$ cat src/rtl/stream_demux2.sv
// stream_demux2: registered 1-to-2 stream demultiplexer.
//
// One valid/ready input stream is routed beat by beat to output A or B
// according to in_sel (0 = A, 1 = B). Each output owns a 2-entry FIFO, so a
// stalled output only blocks beats addressed to it.
//
// Ports:
//   clk, rst_n          clock, synchronous active-low reset
//   in_valid/in_ready   input handshake; in_ready reflects the FIFO picked by in_sel
//   in_data, in_sel     input payload and route select
//   a_valid/a_ready     output A handshake, a_data = head of FIFO A
//   b_valid/b_ready     output B handshake, b_data = head of FIFO B
//   a_count, b_count    delivered-beat counters (8-bit, wrapping)
//
// Build option: define DEMUX_CNT_EN to build the delivered-beat counters;
// otherwise a_count and b_count are tied to zero (port list unchanged).

module stream_demux2 #(
    parameter int DW = 8
) (
    input  logic          clk,
    input  logic          rst_n,
    input  logic          in_valid,
    output logic          in_ready,
    input  logic [DW-1:0] in_data,
    input  logic          in_sel,
    output logic          a_valid,
    input  logic          a_ready,
    output logic [DW-1:0] a_data,
    output logic          b_valid,
    input  logic          b_ready,
    output logic [DW-1:0] b_data,
    output logic [7:0]    a_count,
    output logic [7:0]    b_count
);

    logic [DW-1:0] a_mem [2];
    logic [DW-1:0] b_mem [2];
    logic          a_wr, a_rd, b_wr, b_rd;
    logic [1:0]    a_occ, b_occ;

    logic accept, a_push, b_push, a_pop, b_pop;

    // Readiness uses only registered occupancy: a pop in the same cycle
    // never frees space for a push into a full FIFO.
    assign in_ready = in_sel ? (b_occ != 2'd2) : (a_occ != 2'd2);
    assign accept   = in_valid & in_ready;
    assign a_push   = accept & ~in_sel;
    assign b_push   = accept &  in_sel;

    assign a_valid  = (a_occ != 2'd0);
    assign b_valid  = (b_occ != 2'd0);
    assign a_data   = a_mem[a_rd];
    assign b_data   = b_mem[b_rd];
    assign a_pop    = a_valid & a_ready;
    assign b_pop    = b_valid & b_ready;

    // Storage carries no reset; contents are ignored while occupancy is 0.
    always_ff @(posedge clk) begin
        if (rst_n && a_push) a_mem[a_wr] <= in_data;
        if (rst_n && b_push) b_mem[b_wr] <= in_data;
    end

    always_ff @(posedge clk) begin
        if (!rst_n) begin
            a_wr  <= 1'b0;
            a_rd  <= 1'b0;
            a_occ <= 2'd0;
            b_wr  <= 1'b0;
            b_rd  <= 1'b0;
            b_occ <= 2'd0;
        end else begin
            if (a_push) a_wr <= ~a_wr;
            if (a_pop)  a_rd <= ~a_rd;
            case ({a_push, a_pop})
                2'b10:   a_occ <= a_occ + 2'd1;
                2'b01:   a_occ <= a_occ - 2'd1;
                default: a_occ <= a_occ;
            endcase

            if (b_push) b_wr <= ~b_wr;
            if (b_pop)  b_rd <= ~b_rd;
            case ({b_push, b_pop})
                2'b10:   b_occ <= b_occ + 2'd1;
                2'b01:   b_occ <= b_occ - 2'd1;
                default: b_occ <= b_occ;
            endcase
        end
    end

`ifdef DEMUX_CNT_EN
    logic [7:0] a_cnt_q, b_cnt_q;

    always_ff @(posedge clk) begin
        if (!rst_n) begin
            a_cnt_q <= 8'd0;
            b_cnt_q <= 8'd0;
        end else begin
            if (a_pop) a_cnt_q <= a_cnt_q + 8'd1;
            if (b_pop) b_cnt_q <= b_cnt_q + 8'd1;
        end
    end

    assign a_count = a_cnt_q;
    assign b_count = b_cnt_q;
`else
    assign a_count = 8'd0;
    assign b_count = 8'd0;
`endif

endmodule

$ cat config.mk
export PLATFORM = asap7
export DESIGN_NAME = stream_demux2
export DESIGN_NICKNAME = d
export VERILOG_FILES = /design/src/rtl/stream_demux2.sv
export SDC_FILE = /design/constraint.sdc
export NUM_CORES = 1
export LEC_CHECK = 0
export ABC_AREA = 1
export BUFFER_PORTS_ARGS = -buffer_cell BUFx4_ASAP7_75t_R
export CAP_MARGIN = 20
export CORE_AREA = 1 1 9.5 9.7
export CORNER = TC
export DETAILED_ROUTE_END_ITERATION = 7
export DIE_AREA = 0 0 10.5 10.7
export GPL_ROUTABILITY_DRIVEN = 0
export PLACE_DENSITY = 0.67
export SYNTH_ARGS = -nofsm -noshare
export SYNTH_HDL_FRONTEND = slang
export SYNTH_SLANG_ARGS = --single-unit
$ cat constraint.sdc
# times in ps, capacitances in fF
create_clock -name clk -period 540 [get_ports clk]
set_input_delay 27 -clock clk [delete_from_list [all_inputs] [get_ports clk]]
set_output_delay 27 -clock clk [all_outputs]
set_load 1 [all_outputs]
== After elaboration in Yosys (flattened, before gate mapping) ==
Memories as Yosys holds them, arrays and structs flattened. A register that Yosys moved wholly into a read port is not among the register bits.
Index checks and enable logic that the tools add are counted.

* Logic and storage cells: 45
* Input port bits: 14
* Memories: 2
* Flip-flop bits (word level): 8
* Memory bits (writable): 32
* Output and inout bits: 35

{| class="wikitable"
|+ Memories
! name !! depth !! bits a word !! read ports !! clocked after Yosys merged registers in !! write ports !! RTL line !! text
|-
| a_mem || 2 || 8 || 1 || 1 || 1 || 37 || <nowiki>logic [DW-1:0] a_mem [2];</nowiki>
|-
| b_mem || 2 || 8 || 1 || 1 || 1 || 38 || <nowiki>logic [DW-1:0] b_mem [2];</nowiki>
|}

* Reduce and logical (&&, ||, !) cells: 6
* Bitwise gates (word level): 10
* Eq/ne operators: 6
* Add/subtract/negate cells: 4
* Muxes and demuxes: 11

{| class="wikitable"
|+ Operators by type and width
! kind !! count
|-
| 2-to-1 mux 1 bit || 9
|-
| one-hot mux 2 bit (2 select lines) || 2
|-
| nonzero test 2 bit || 4
|-
| AND 1 bit || 5
|-
| inverter 1 bit || 5
|-
| adder 2 x 1 -> 2 bit, second input constant || 2
|-
| == test 2 x 1 -> 1 bit, second input constant || 2
|-
| == test 2 bit, second input constant || 2
|-
| != test 2 bit, second input constant || 2
|-
| subtractor 2 x 1 -> 2 bit, second input constant || 2
|-
| logical AND 1 bit || 2
|}

== Logic depth before layout (Yosys ltp) ==
Gate-level depths: netlist (run 1).

* Depth after elaboration: 7
* Gate-level depth with buffers: 9
* Mapped depth without buffers: 6

== Worst setup path after synthesis (run 1) ==
OpenSTA, ideal clock, no wires.

* Kind: register -> register
* From: register b_occ[0]
* To: memory b_mem[1][5]
* Stages on the path, launching flop included: 9
* Required time: 518.7 ps
* Buffers on the path: 2
* Period minus slack after synthesis: 240.6 ps
* Arrival time: 219.2 ps
* Slack: 299.4 ps
* Cells stage by stage: DFFHQNx1 -> INVx2 -> OAI21x1 -> NOR2x2 -> AND3x1 -> BUFx6f -> BUFx6f -> NAND2x2 -> OAI21x1

* Word-level cells in the longest chain between the ends: 7

{| class="wikitable"
|+ RTL lines
! what !! RTL line !! text
|-
| from (decl) || 40 || <nowiki>logic [1:0] a_occ, b_occ;</nowiki>
|-
| from (signal assigned) || 84 || <nowiki>2'b10: b_occ <= b_occ + 2'd1;</nowiki>
|-
| from (signal assigned) || 85 || <nowiki>2'b01: b_occ <= b_occ - 2'd1;</nowiki>
|-
| from (signal assigned) || 86 || <nowiki>default: b_occ <= b_occ;</nowiki>
|-
| != test 2 bit || 46 || <nowiki>assign in_ready = in_sel ? (b_occ != 2'd2) : (a_occ != 2'd2);</nowiki>
|-
| 2-to-1 mux 1 bit || 46 ||
|-
| AND 1 bit || 47 || <nowiki>assign accept = in_valid & in_ready;</nowiki>
|-
| AND 1 bit || 49 || <nowiki>assign b_push = accept & in_sel;</nowiki>
|-
| logical AND 1 bit || 61 || <nowiki>if (rst_n && b_push) b_mem[b_wr] <= in_data;</nowiki>
|-
| 2-to-1 mux 1 bit || 61 ||
|-
| 2-to-1 mux 1 bit (not written as such) || 61 ||
|-
| to (decl) || 38 ||
|}

No other way between the ends.

== Final worst setup path (run 1) ==
* From: register a_occ[0]
* To: memory a_mem[0][1]

* Word-level cells in the longest chain between the ends: 7

{| class="wikitable"
|+ RTL lines
! what !! RTL line !! text
|-
| from (decl) || 40 ||
|-
| from (signal assigned) || 76 || <nowiki>2'b10: a_occ <= a_occ + 2'd1;</nowiki>
|-
| from (signal assigned) || 77 || <nowiki>2'b01: a_occ <= a_occ - 2'd1;</nowiki>
|-
| from (signal assigned) || 78 || <nowiki>default: a_occ <= a_occ;</nowiki>
|-
| != test 2 bit || 46 ||
|-
| 2-to-1 mux 1 bit || 46 ||
|-
| AND 1 bit || 47 ||
|-
| AND 1 bit || 48 || <nowiki>assign a_push = accept & ~in_sel;</nowiki>
|-
| logical AND 1 bit || 60 || <nowiki>if (rst_n && a_push) a_mem[a_wr] <= in_data;</nowiki>
|-
| 2-to-1 mux 1 bit || 60 ||
|-
| 2-to-1 mux 1 bit (not written as such) || 60 ||
|-
| to (decl) || 37 ||
|}

No other way between the ends.

==> results of run 1 <==
==> final timing paths <==
kind / start / end / slack, ps / cells after the start
hold / removal: in_valid / a_wr / 9 / 3
setup / recovery: a_occ[0] / a_mem[0][1] / 237 / 6
hold reg to reg: b_mem[0][3] / b_mem[0][3] / 50 / 1
setup reg to reg: a_occ[0] / a_mem[0][1] / 237 / 6
==> logic make-up (layout without fill, tap and decap cells) <==
logic type | count (synthesis) | after routing | share of synthesized area
other cells | 1 | 16 | 0.001404
xor+xnor | 1 | 1 | 0.005150
compound gates | 72 | 72 | 0.2463
buf+inv | 56 | 76 | 0.1316
simple gates | 72 | 72 | 0.2224
flops | 42 | 42 | 0.3933
==> metal layers <==
metal | wire, um | up-vias
M1 | - | 807
M2 | 180 | 891
M3 | 194 | 71
M4 | 27 | 30
M5 | 28 | 0
M6 | 0 | 0
M7 | 0 | -
==> placed cells by master (no fill, tap or decap), types with 2 or more instances in the layout <==
cell type	n
NOR2x2_ASAP7_75t_R	2
NAND3x1_ASAP7_75t_R	2
BUFx2_ASAP7_75t_R	14
NAND2x1_ASAP7_75t_R	28
BUFx4_ASAP7_75t_R	32
TIELOx1_ASAP7_75t_R	16
NOR2x1_ASAP7_75t_R	28
NAND2x2_ASAP7_75t_R	4
AO21x1_ASAP7_75t_R	26
INVx1_ASAP7_75t_R	24
DFFHQNx1_ASAP7_75t_R	42
AO21x2_ASAP7_75t_R	2
AOI21x1_ASAP7_75t_R	9
INVx3_ASAP7_75t_R	3
AND3x1_ASAP7_75t_R	5
INVx2_ASAP7_75t_R	2
OA21x2_ASAP7_75t_R	4
OAI21x1_ASAP7_75t_R	30
==> per-stage QoR <==
step	std cells	total power [mW]	hold slack [ps]	util	worst slack [ps]
after floorplan	259	0.2033	31.42	-	299.4
after global placement	324	0.2243	51.37	0.4824	245.6
after detailed placement	324	0.2251	51.91	0.4824	241.0
after CTS	341	0.2680	7.895	0.5006	234.9
after global routing	341	0.2761	4.999	0.5006	222.2
final	341	0.2658	8.770	0.5006	237.2
==> power groups by stage <==
stage / Sequential, mW / Clock, mW / Combinational, mW
2_1_floorplan: 0.150 / 0 / 0.0533
3_3_place_gp: 0.154 / 0 / 0.0708
3_5_place_dp: 0.154 / 0 / 0.0714
4_1_cts: 0.149 / 0.0460 / 0.0726
5_1_grt: 0.151 / 0.0491 / 0.0761
6_report: 0.149 / 0.0452 / 0.0717
==> tightest hold or removal path: stages <==
cell and delay (ps):
BUFx4_ASAP7_75t_R 22, NAND2x1_ASAP7_75t_R 12, AO21x2_ASAP7_75t_R 24
==> layout make-up <==
| cell class | instances | area [um2] |
|---|---|---|
| multi-input combinational | 145 | 14.76 |
| tie | 16 | 0.6998 |
| clock inverter | 2 | 0.1458 |
| clock buffer | 6 | 0.4811 |
| fill | 402 | 35.21 |
| timing repair buffer | 41 | 3.922 |
| inverter | 27 | 1.239 |
| tap | 62 | 1.808 |
| sequential | 42 | 12.25 |
==> flip-flops by register name, indices dropped and copies added, names as in the netlist, named ones only <==
register,flops
a_mem,16
b_mem,16
a_occ,2
b_occ,2
a_rd,1
a_wr,1
b_rd,1
b_wr,1
==> cell usage after synthesis <==
| cell type | number | area (um2) |
|---|---|---|
| AO21x1_ASAP7_75t_R | 26 | 2.274 |
| BUFx12f_ASAP7_75t_R | 1 | 0.2624 |
| NOR2x1_ASAP7_75t_R | 28 | 2.449 |
| XNOR2x2_ASAP7_75t_R | 1 | 0.1604 |
| AO21x2_ASAP7_75t_R | 2 | 0.2041 |
| TIELOx1_ASAP7_75t_R | 1 | 0.04374 |
| INVx2_ASAP7_75t_R | 2 | 0.1166 |
| NOR2x2_ASAP7_75t_R | 2 | 0.2916 |
| NOR3x1_ASAP7_75t_R | 1 | 0.1604 |
| BUFx4f_ASAP7_75t_R | 1 | 0.1166 |
| AOI21x1_ASAP7_75t_R | 9 | 1.050 |
| OAI21x1_ASAP7_75t_R | 30 | 3.499 |
| BUFx2_ASAP7_75t_R | 20 | 1.458 |
| INVx1_ASAP7_75t_R | 24 | 1.050 |
| BUFx6f_ASAP7_75t_R | 7 | 1.021 |
| NAND3x1_ASAP7_75t_R | 2 | 0.3208 |
| NAND2x2_ASAP7_75t_R | 4 | 0.5832 |
| AO31x2_ASAP7_75t_R | 1 | 0.2333 |
| INVx3_ASAP7_75t_R | 1 | 0.07290 |
| NAND2x1_ASAP7_75t_R | 28 | 2.449 |
| OA21x2_ASAP7_75t_R | 4 | 0.4082 |
| DFFHQNx1_ASAP7_75t_R | 42 | 12.25 |
| AND2x2_ASAP7_75t_R | 1 | 0.08748 |
| AND2x4_ASAP7_75t_R | 1 | 0.1458 |
| AND3x1_ASAP7_75t_R | 5 | 0.4374 |
==> Implementation_results.wiki, run 1 <==
{| class="wikitable"
! Metric !! Value
|-
| Via/cell ratio || 5.276
|-
| Synth-to-Final Area Change || 13.34%
|-
| Setup Skew || 5.742 ps
|-
| Outcome || finished, final reports clean
|-
| Number of vias after detailed routing || 1799
|-
| Average size of a mapped cell || 0.1276 um2
|-
| Half-perimeter wire length after placement || 343.9 um
|-
| Fraction of power consumed by the clock network || 0.170
|-
| Initial Utilization || 0.4417
|-
| Timing-limited maximum frequency || 3302 MHz
|-
| Total routed wirelength || 430 um
|-
| Total cell area at the placement stage || 34.02 um2
|-
| DR iter-0 viols || 22
|-
| Ratio of total power to cell area || 7531 nW/um2
|-
| Buffers and inverters on the worst path || 1
|-
| Most repeated library cell on the critical path || OAI21x1_ASAP7_75t_R
|-
| M2 demand-to-capacity share in global routing || 0.1122
|-
| RSZ-0062 raised after global routing || false
|-
| Synthesized instance count || 244
|-
| Final number of setup-violating endpoints || 0
|-
| Port Buffer Count || 32
|-
| Largest vdd supply drop || 0.001473 V
|-
| Pre-Repair DR Iteration Count || 3
|-
| Hold-fix buffers at CTS || 9
|-
| M3 capacity usage during global routing || 0.09521
|-
| Post-synthesis instance area || 31.14 um2
|-
| CTS tree || done
|-
| Switching power of the nets || 0.07971 mW
|-
| Final count of pins violating max slew || 0
|-
| Count of cells resized by post-cts repair || 0
|-
| Number of global-route vias before repair || 1760
|-
| DIE HEIGHT || 10.70 um
|-
| Residual DRC || 0
|-
| Maximum number of pins on one net before global-route repair || 18
|-
| Number of nets at the end of the flow || 292
|-
| Peak per-stage delay on the critical path || 99 ps
|-
| Sequential area share after synthesis || 0.3933
|-
| Pin slew with the least headroom to its limit || 181.7 ps
|-
| Total routing resource utilization after global routing || 0.05166
|-
| Sequential share of power || 0.560
|-
| Chip width || 10.50 um
|-
| I/O Pins || 49
|-
| Die footprint || 112.4 um2
|-
| Root buffer cell || BUFx2_ASAP7_75t_R
|-
| Max H-tree Level || 2
|-
| Number of buffers inserted by post-CTS setup repair || 0
|-
| Maximum fanout along the worst path || 17
|-
| Row Count || 31
|-
| Most Used Layer, Global Route || M2
|-
| Core box area || 70.51 um2
|-
| Routed wire length per instance || 1.261 um
|-
| Startpoint kind of the worst setup timing path || flop
|-
| CTS Sinks || 42
|-
| Number of diodes added for antenna fixing || 0
|-
| M4 capacity usage during global routing || 0.02236
|-
| List of cells traversed by the critical path || INVx3, OAI21x1, NOR2x2, AND3x1, NAND2x1, OAI21x1
|-
| Worst Hold Class || primary input to flop
|-
| Worst slew margin relative to its limit || 0.4323
|-
| Clock transition at the register clock pins on the worst setup and hold paths after CTS || 42 ps
|-
| Switching share of power || 0.2999
|-
| Cell variety after synth || 25
|-
| Fraction of layout cells with a size suffix above 1 || 0.2437
|-
| Category of the critical setup timing path || flop to flop
|-
| Logic pwr share || 0.270
|-
| Data required time at the worst endpoint || 578 ps
|-
| Slowest stage cell on the critical path || AND3x1_ASAP7_75t_R
|-
| Internal Power || 0.1861 mW
|-
| Insertion delay of the later-clocked pin in the worst-skew pair || 55 ps
|-
| Reported max-cap violation count || 0
|-
| Count of endpoints failing hold in the final timing report || 0
|-
| Antenna Nets Post-Route || 0
|-
| Overflow left after global routing || 0
|-
| Kind of cell with the highest combined delay on the critical path || simple AND/OR/NAND/NOR gates
|-
| Number of storage elements in the synthesis netlist || 42
|-
| Total CTS buffers || 5
|-
| Global-route wire length before repair || 744 um
|-
| Type of element capturing the critical path || flop
|-
| Arrival time of data at the critical path endpoint || 341 ps
|-
| Number of warnings printed during yosys synthesis || 1
|-
| Post-route design area || 35.30 um2
|-
| Post-layout minimum cycle time || 302.8 ps
|-
| LEAKAGE || 28.14 nW
|-
| Setup TNS || 0 ps
|-
| Fraction of the cycle the final worst path needs || 0.5608
|-
| Bufs on Longest Clock Path || 2
|}
(Power assumes the default switching activity.)
==> run 2: changes to the inputs <==
==> constraint.sdc (replaced) <==
# times in ps, capacitances in fF
create_clock -name clk -period 290 [get_ports clk]
set_input_delay 14.5 -clock clk [delete_from_list [all_inputs] [get_ports clk]]
set_output_delay 14.5 -clock clk [all_outputs]
set_load 1 [all_outputs]
==> run 2 against run 1 <==
  * Final cell count up 3.2%
  * Utilization rose by 1.9 points
  * Count of clock-buffer cells in the layout up 2
  * Critical path depth shrank 3
  * Largest power group unchanged
  * Critical path type is now flop to output port
==> Implementation_results.wiki, run 2 (synthesized netlist as in run 1, its figures left out) <==
{| class="wikitable"
! Metric !! Value
|-
| Outcome || finished, final reports clean
|-
| Number of diodes added for antenna fixing || 0
|-
| # placed instances || 329
|-
| Kind of cell with the highest combined delay on the critical path || flip-flops
|-
| Half-perimeter wire length after placement || 340.2 um
|-
| Combined area of the multi-input logic cells || 14.76 um2
|-
| Setup ws final || 22.89 ps
|-
| Initial Utilization || 0.4417
|-
| Root buffer cell || BUFx2_ASAP7_75t_R
|-
| Clock transition at the register clock pins on the worst setup and hold paths after CTS || 41 ps
|-
| Commonest non-fill, non-tap cell in the layout || DFFHQNx1_ASAP7_75t_R
|-
| Flop2flop setup slack || 29 ps
|-
| Insertion delay of the later-clocked pin in the worst-skew pair || 54 ps
|-
| Total routing resource utilization after global routing || 0.05075
|-
| DIE HEIGHT || 10.70 um
|-
| Maximum number of pins on one net before global-route repair || 18
|-
| Total routed wirelength || 435 um
|-
| Port Buffer Count || 32
|-
| Data required time at the worst endpoint || 276 ps
|-
| Chip width || 10.50 um
|-
| Worst Hold Class || primary input to flop
|-
| Ratio of total power to cell area || 14820 nW/um2
|-
| Bufs on Longest Clock Path || 2
|-
| Sequential cell area in the final layout || 12.25 um2
|-
| Slowest stage cell on the critical path || DFFHQNx1_ASAP7_75t_R
|-
| Commonest non-fill, non-tap cells in the layout || 42 x DFFHQNx1_ASAP7_75t_R, 32 x BUFx4_ASAP7_75t_R, 30 x OAI21x1_ASAP7_75t_R
|-
| Post-layout minimum cycle time || 267.1 ps
|-
| Pre-Repair DR Iteration Count || 2
|-
| M3 Routed Length || 196 um
|-
| CTS Sinks || 42
|-
| Startpoint kind of the worst setup timing path || flop
|-
| Timing-limited maximum frequency || 3744 MHz
|-
| Arrival time of data at the critical path endpoint || 253 ps
|-
| Setup TNS || 0 ps
|-
| Core box area || 70.51 um2
|-
| Setup Skew || 5.163 ps
|-
| Largest regs || a_mem (16), b_mem (16)
|-
| RSZ-0062 raised after global routing || false
|-
| Category of the critical setup timing path || flop to output port
|-
| Residual DRC || 0
|-
| Number of nets at the end of the flow || 303
|-
| Number of vias after detailed routing || 1867
|-
| Type of element capturing the critical path || output port
|-
| Via/cell ratio || 5.304
|-
| Buffers and inverters on the worst path || 1
|-
| Max H-tree Level || 2
|-
| Peak per-stage delay on the critical path || 119 ps
|-
| Overflow left after global routing || 0
|-
| Total CTS buffers || 5
|-
| CTS tree || done
|-
| Routed length on M2 || 186 um
|-
| Count of endpoints failing hold in the final timing report || 0
|-
| Post-Place Setup Slack || 34.35 ps
|-
| Largest vdd supply drop || 0.003310 V
|-
| Die footprint || 112.4 um2
|-
| Worst slew margin relative to its limit || 0.5529
|-
| Fraction of the cycle the final worst path needs || 0.9211
|-
| Routed wire length per instance || 1.236 um
|-
| Final count of pins violating max slew || 0
|-
| Number of global-route vias before repair || 1810
|-
| Final number of setup-violating endpoints || 0
|-
| Layout Cells excl Fill || 352
|-
| LEAKAGE || 30.28 nW
|-
| Synth-to-Final Area Change || 17.74%
|-
| DR iter-0 viols || 19
|-
| Row Count || 31
|-
| List of cells traversed by the critical path || NOR2x1, AO21x1, BUFx4
|-
| Fill cell instance count of the final layout || 391
|-
| Maximum fanout along the worst path || 16
|-
| I/O Pins || 49
|-
| Antenna Nets Post-Route || 0
|-
| Number of buffers inserted by post-CTS setup repair || 0
|-
| Routed length on M4 || 27 um
|-
| Global-route wire length before repair || 747 um
|-
| Pin slew with the least headroom to its limit || 143.1 ps
|-
| Fraction of layout cells with a size suffix above 1 || 0.2724
|-
| Reported max-cap violation count || 0
|}
==> run 2: per-layer routing <==
| layer | GRT usage | part of all wire | up-vias |
|---|---|---|---|
| M1 | - | - | 829 |
| M2 | 0.1088 | 0.43 | 938 |
| M3 | 0.09944 | 0.45 | 69 |
| M4 | 0.02056 | 0.062 | 31 |
| M5 | 0.01874 | 0.055 | 0 |
| M6 | 0 | 0 | 0 |
| M7 | 0 | 0 | - |
==> run 2: tightest hold or removal path, cell delays in order <==
cell and delay (ps):
BUFx2_ASAP7_75t_R 15, BUFx4_ASAP7_75t_R 28, NAND2x2_ASAP7_75t_R 13, OAI21x1_ASAP7_75t_R 8
==> run 2: final cells by class <==
class	instances	area share
flip-flops and latches	42	0.3340
inverters	27	0.03380
tie cells	16	0.01909
multi-input cells	145	0.4024
repair buffers	52	0.1308
well taps	62	0.04930
clock buffers	8	0.03062
==> run 2: repair_timing <==
action	4_1_cts	5_1_grt
endpoints found under the hold margin	38	7
resized for setup	0	0
hold buffers	10	5
==> run 2: path summary, 6_finish.rpt <==
kind / cells after the start / start / end
worst max-delay path: 3 / flop / a_data[3]
worst max register to register: 7 / b_occ[0] / b_mem[0][5]
worst min-delay path: 4 / in_data[6] / b_mem[1][6]
worst min register to register: 1 / b_mem[0][0] / b_mem[0][0]
==> run 2: where the power goes <==
part,leakage (nW),internal (mW),switching [mW]
Combinational,19.2,0.0818,0.0558
Clock,1.50,0.0723,0.0573
Sequential,9.58,0.240,0.0362
Total,30.3,0.394,0.149
==> run 2: metrics by stage <==
stage	utilization	cell area [um2]	power, mW	hold WS (ps)
after floorplan	-	31.80	0.3786	18.92
after global placement	0.4886	34.45	0.4187	49.87
after detailed placement	0.4886	34.45	0.4202	50.45
after CTS	0.5149	36.30	0.5466	0.5616
after global routing	0.5201	36.67	0.5622	0.1494
final	0.5201	36.67	0.5433	3.013
==> run 3: changes to the inputs <==
==> config.mk (replaced) <==
export PLATFORM = asap7
export DESIGN_NAME = stream_demux2
export DESIGN_NICKNAME = d
export VERILOG_FILES = /design/src/rtl/stream_demux2.sv
export SDC_FILE = /design/constraint.sdc
export NUM_CORES = 1
export LEC_CHECK = 0
export ABC_AREA = 1
export CAP_MARGIN = 20
export CORE_AREA = 2 2 10.5 10.7
export CORNER = TC
export DETAILED_ROUTE_END_ITERATION = 7
export DIE_AREA = 0 0 12.5 12.7
export DONT_BUFFER_PORTS = 1
export GPL_ROUTABILITY_DRIVEN = 0
export SYNTH_ARGS = -nofsm -noshare
export SYNTH_HDL_FRONTEND = slang
export SYNTH_SLANG_ARGS = --single-unit
==> run 3 against run 2 <==
  * Setup slack lost 10 ps
  * Combinational power shrank 13%
  * Clock power is essentially flat
  * Highest routed layer unchanged
  * Critical path type is now flop to flop
  * Critical endpoint is now b_mem[1][5]
==> Implementation_results.wiki, run 3 (synthesized netlist as in run 1, its figures left out) <==
{| class="wikitable"
! Metric !! Value
|-
| Layout Cells excl Fill || 366
|-
| Most Used Layer, Global Route || M3
|-
| Arrival time of data at the critical path endpoint || 325 ps
|-
| Pre-Repair DR Iteration Count || 2
|-
| Largest regs || a_mem (16), b_mem (16)
|-
| Largest vdd supply drop || 0.003215 V
|-
| Synth-to-Final Area Change || 18.12%
|-
| M3 capacity usage during global routing || 0.08883
|-
| Max H-tree Level || 2
|-
| Half-perimeter wire length after placement || 392.6 um
|-
| Number of global-route vias before repair || 1851
|-
| M3 Routed Length || 276 um
|-
| Logic pwr share || 0.227
|-
| Number of buffers inserted by post-CTS setup repair || 0
|-
| Fraction of the cycle the final worst path needs || 0.9566
|-
| Fraction of layout cells with a size suffix above 1 || 0.3092
|-
| Row Count || 31
|-
| Total routed wirelength || 543 um
|-
| Core box area || 70.51 um2
|-
| Sequential cell area in the final layout || 12.26 um2
|-
| Count of endpoints failing hold in the final timing report || 0
|-
| Final number of setup-violating endpoints || 0
|-
| Fill cell instance count of the final layout || 435
|-
| Maximum fanout along the worst path || 16
|-
| Buffers and inverters on the worst path || 4
|-
| I/O Pins || 49
|-
| Global-route wire length before repair || 874 um
|-
| Combined area of the multi-input logic cells || 14.76 um2
|-
| M2 demand-to-capacity share in global routing || 0.08494
|-
| DR iter-0 viols || 35
|-
| Reported max-cap violation count || 0
|-
| Setup Skew || 6.032 ps
|-
| Pin slew with the least headroom to its limit || 143.8 ps
|-
| M4 capacity usage during global routing || 0.01657
|-
| Final count of pins violating max slew || 0
|-
| Post-route design area || 36.79 um2
|-
| Clock transition at the register clock pins on the worst setup and hold paths after CTS || 38 ps
|-
| Category of the critical setup timing path || flop to flop
|-
| Commonest non-fill, non-tap cells in the layout || 67 x BUFx2_ASAP7_75t_R, 41 x DFFHQNx1_ASAP7_75t_R, 30 x OAI21x1_ASAP7_75t_R
|-
| Bufs on Longest Clock Path || 2
|-
| Initial Utilization || 0.4417
|-
| Slowest stage cell on the critical path || DFFHQNx1_ASAP7_75t_R
|-
| LEAKAGE || 30.18 nW
|-
| Kind of cell with the highest combined delay on the critical path || buffers and inverters
|-
| Routed length on M2 || 197 um
|-
| CTS tree || done
|-
| Residual DRC || 0
|-
| DIE HEIGHT || 12.70 um
|-
| Type of element capturing the critical path || flop
|-
| Worst Hold Class || primary input to flop
|-
| Routed wire length per instance || 1.484 um
|-
| Setup TNS || 0 ps
|-
| Die footprint || 158.8 um2
|-
| CTS Sinks || 42
|-
| Port Buffer Count || 0
|-
| Switching share of power || 0.2848
|-
| Timing-limited maximum frequency || 3605 MHz
|-
| Sequential share of power || 0.526
|-
| Total routing resource utilization after global routing || 0.04258
|-
| Total cell area at the placement stage || 31.10 um2
|-
| Overflow left after global routing || 0
|-
| Data required time at the worst endpoint || 337 ps
|-
| Root buffer cell || BUFx2_ASAP7_75t_R
|-
| Post-layout minimum cycle time || 277.4 ps
|-
| Total CTS buffers || 5
|-
| Via/cell ratio || 5.377
|-
| Ratio of total power to cell area || 14320 nW/um2
|-
| Commonest non-fill, non-tap cell in the layout || BUFx2_ASAP7_75t_R
|-
| Routed length on M4 || 38 um
|-
| # placed instances || 296
|-
| Antenna Nets Post-Route || 0
|-
| RSZ-0062 raised after global routing || false
|-
| Internal Power || 0.3767 mW
|-
| Insertion delay of the later-clocked pin in the worst-skew pair || 55 ps
|-
| Fraction of power consumed by the clock network || 0.246
|-
| Chip width || 12.50 um
|-
| Number of nets at the end of the flow || 317
|-
| Number of vias after detailed routing || 1968
|-
| List of cells traversed by the critical path || INVx2, OAI21x1, NOR2x2, AND3x1, BUFx4f, NAND2x2, BUFx2, OAI21x1, BUFx2
|-
| Maximum number of pins on one net before global-route repair || 18
|-
| Peak per-stage delay on the critical path || 71 ps
|-
| Number of diodes added for antenna fixing || 0
|-
| Outcome || finished, final reports clean
|-
| Worst slew margin relative to its limit || 0.5506
|-
| Startpoint kind of the worst setup timing path || flop
|-
| Switching power of the nets || 0.1500 mW
|}
[run 3: path summary, 6_finish.rpt]
path | from | end | slack [ps] | cells after the start
max | b_occ[0] | b_mem[1][5] | 13 | 9
min | in_data[3] | b_mem[0][3] | 3 | 4
max reg2reg | b_occ[0] | b_mem[1][5] | 13 | 9
min reg2reg | b_mem[0][6] | b_mem[0][6] | 50 | 1
[run 3: power by group through the flow]
stage          Sequential (mW)  Combinational (mW)  Clock (mW)
5_1_grt                  0.280               0.128       0.137
2_1_floorplan            0.279              0.0992           0
3_3_place_gp             0.285              0.0955           0
3_5_place_dp             0.286              0.0965           0
4_1_cts                  0.278               0.120       0.131
6_report                 0.277               0.120       0.130
[run 3: cell type report]
type	count	share of cell area
Multi-Input combinational cell	145	0.4011
Sequential cell	42	0.3333
Timing Repair Buffer	66	0.1332
Tap cell	62	0.04915
Inverter	27	0.03369
Clock buffer	8	0.03052
Tie cell	16	0.01902
[run 3: layer usage]
layer	up-vias	share of wire
M7	-	0
M6	0	0
M5	0	0.055
M4	35	0.070
M3	74	0.51
M2	1002	0.36
M1	857	-
[run 3: what timing repair did]
action / 4_1_cts / 5_1_grt
endpoints found under the hold margin: 42 / 5
hold buffers: 57 / 5
setup endpoints to repair: 0 / 6
gates resized for setup: 0 / 2
[run 3: worst min-delay path, stage by stage]
cell,delay (ps)
BUFx2_ASAP7_75t_R,15
BUFx2_ASAP7_75t_R,23
NAND2x1_ASAP7_75t_R,15
OAI21x1_ASAP7_75t_R,8
[run 3: per-stage QoR]
step	power [mW]	utilization	hold slack [ps]	setup WS [ps]
final	0.5268	0.5217	2.923	12.58
after global routing	0.5460	0.5217	2.472	0.4240
after CTS	0.5289	0.5159	0.09370	7.325
after detailed placement	0.3821	0.4411	17.40	35.44
after global placement	0.3809	0.4411	17.26	39.45
after floorplan	0.3786	-	18.92	49.41
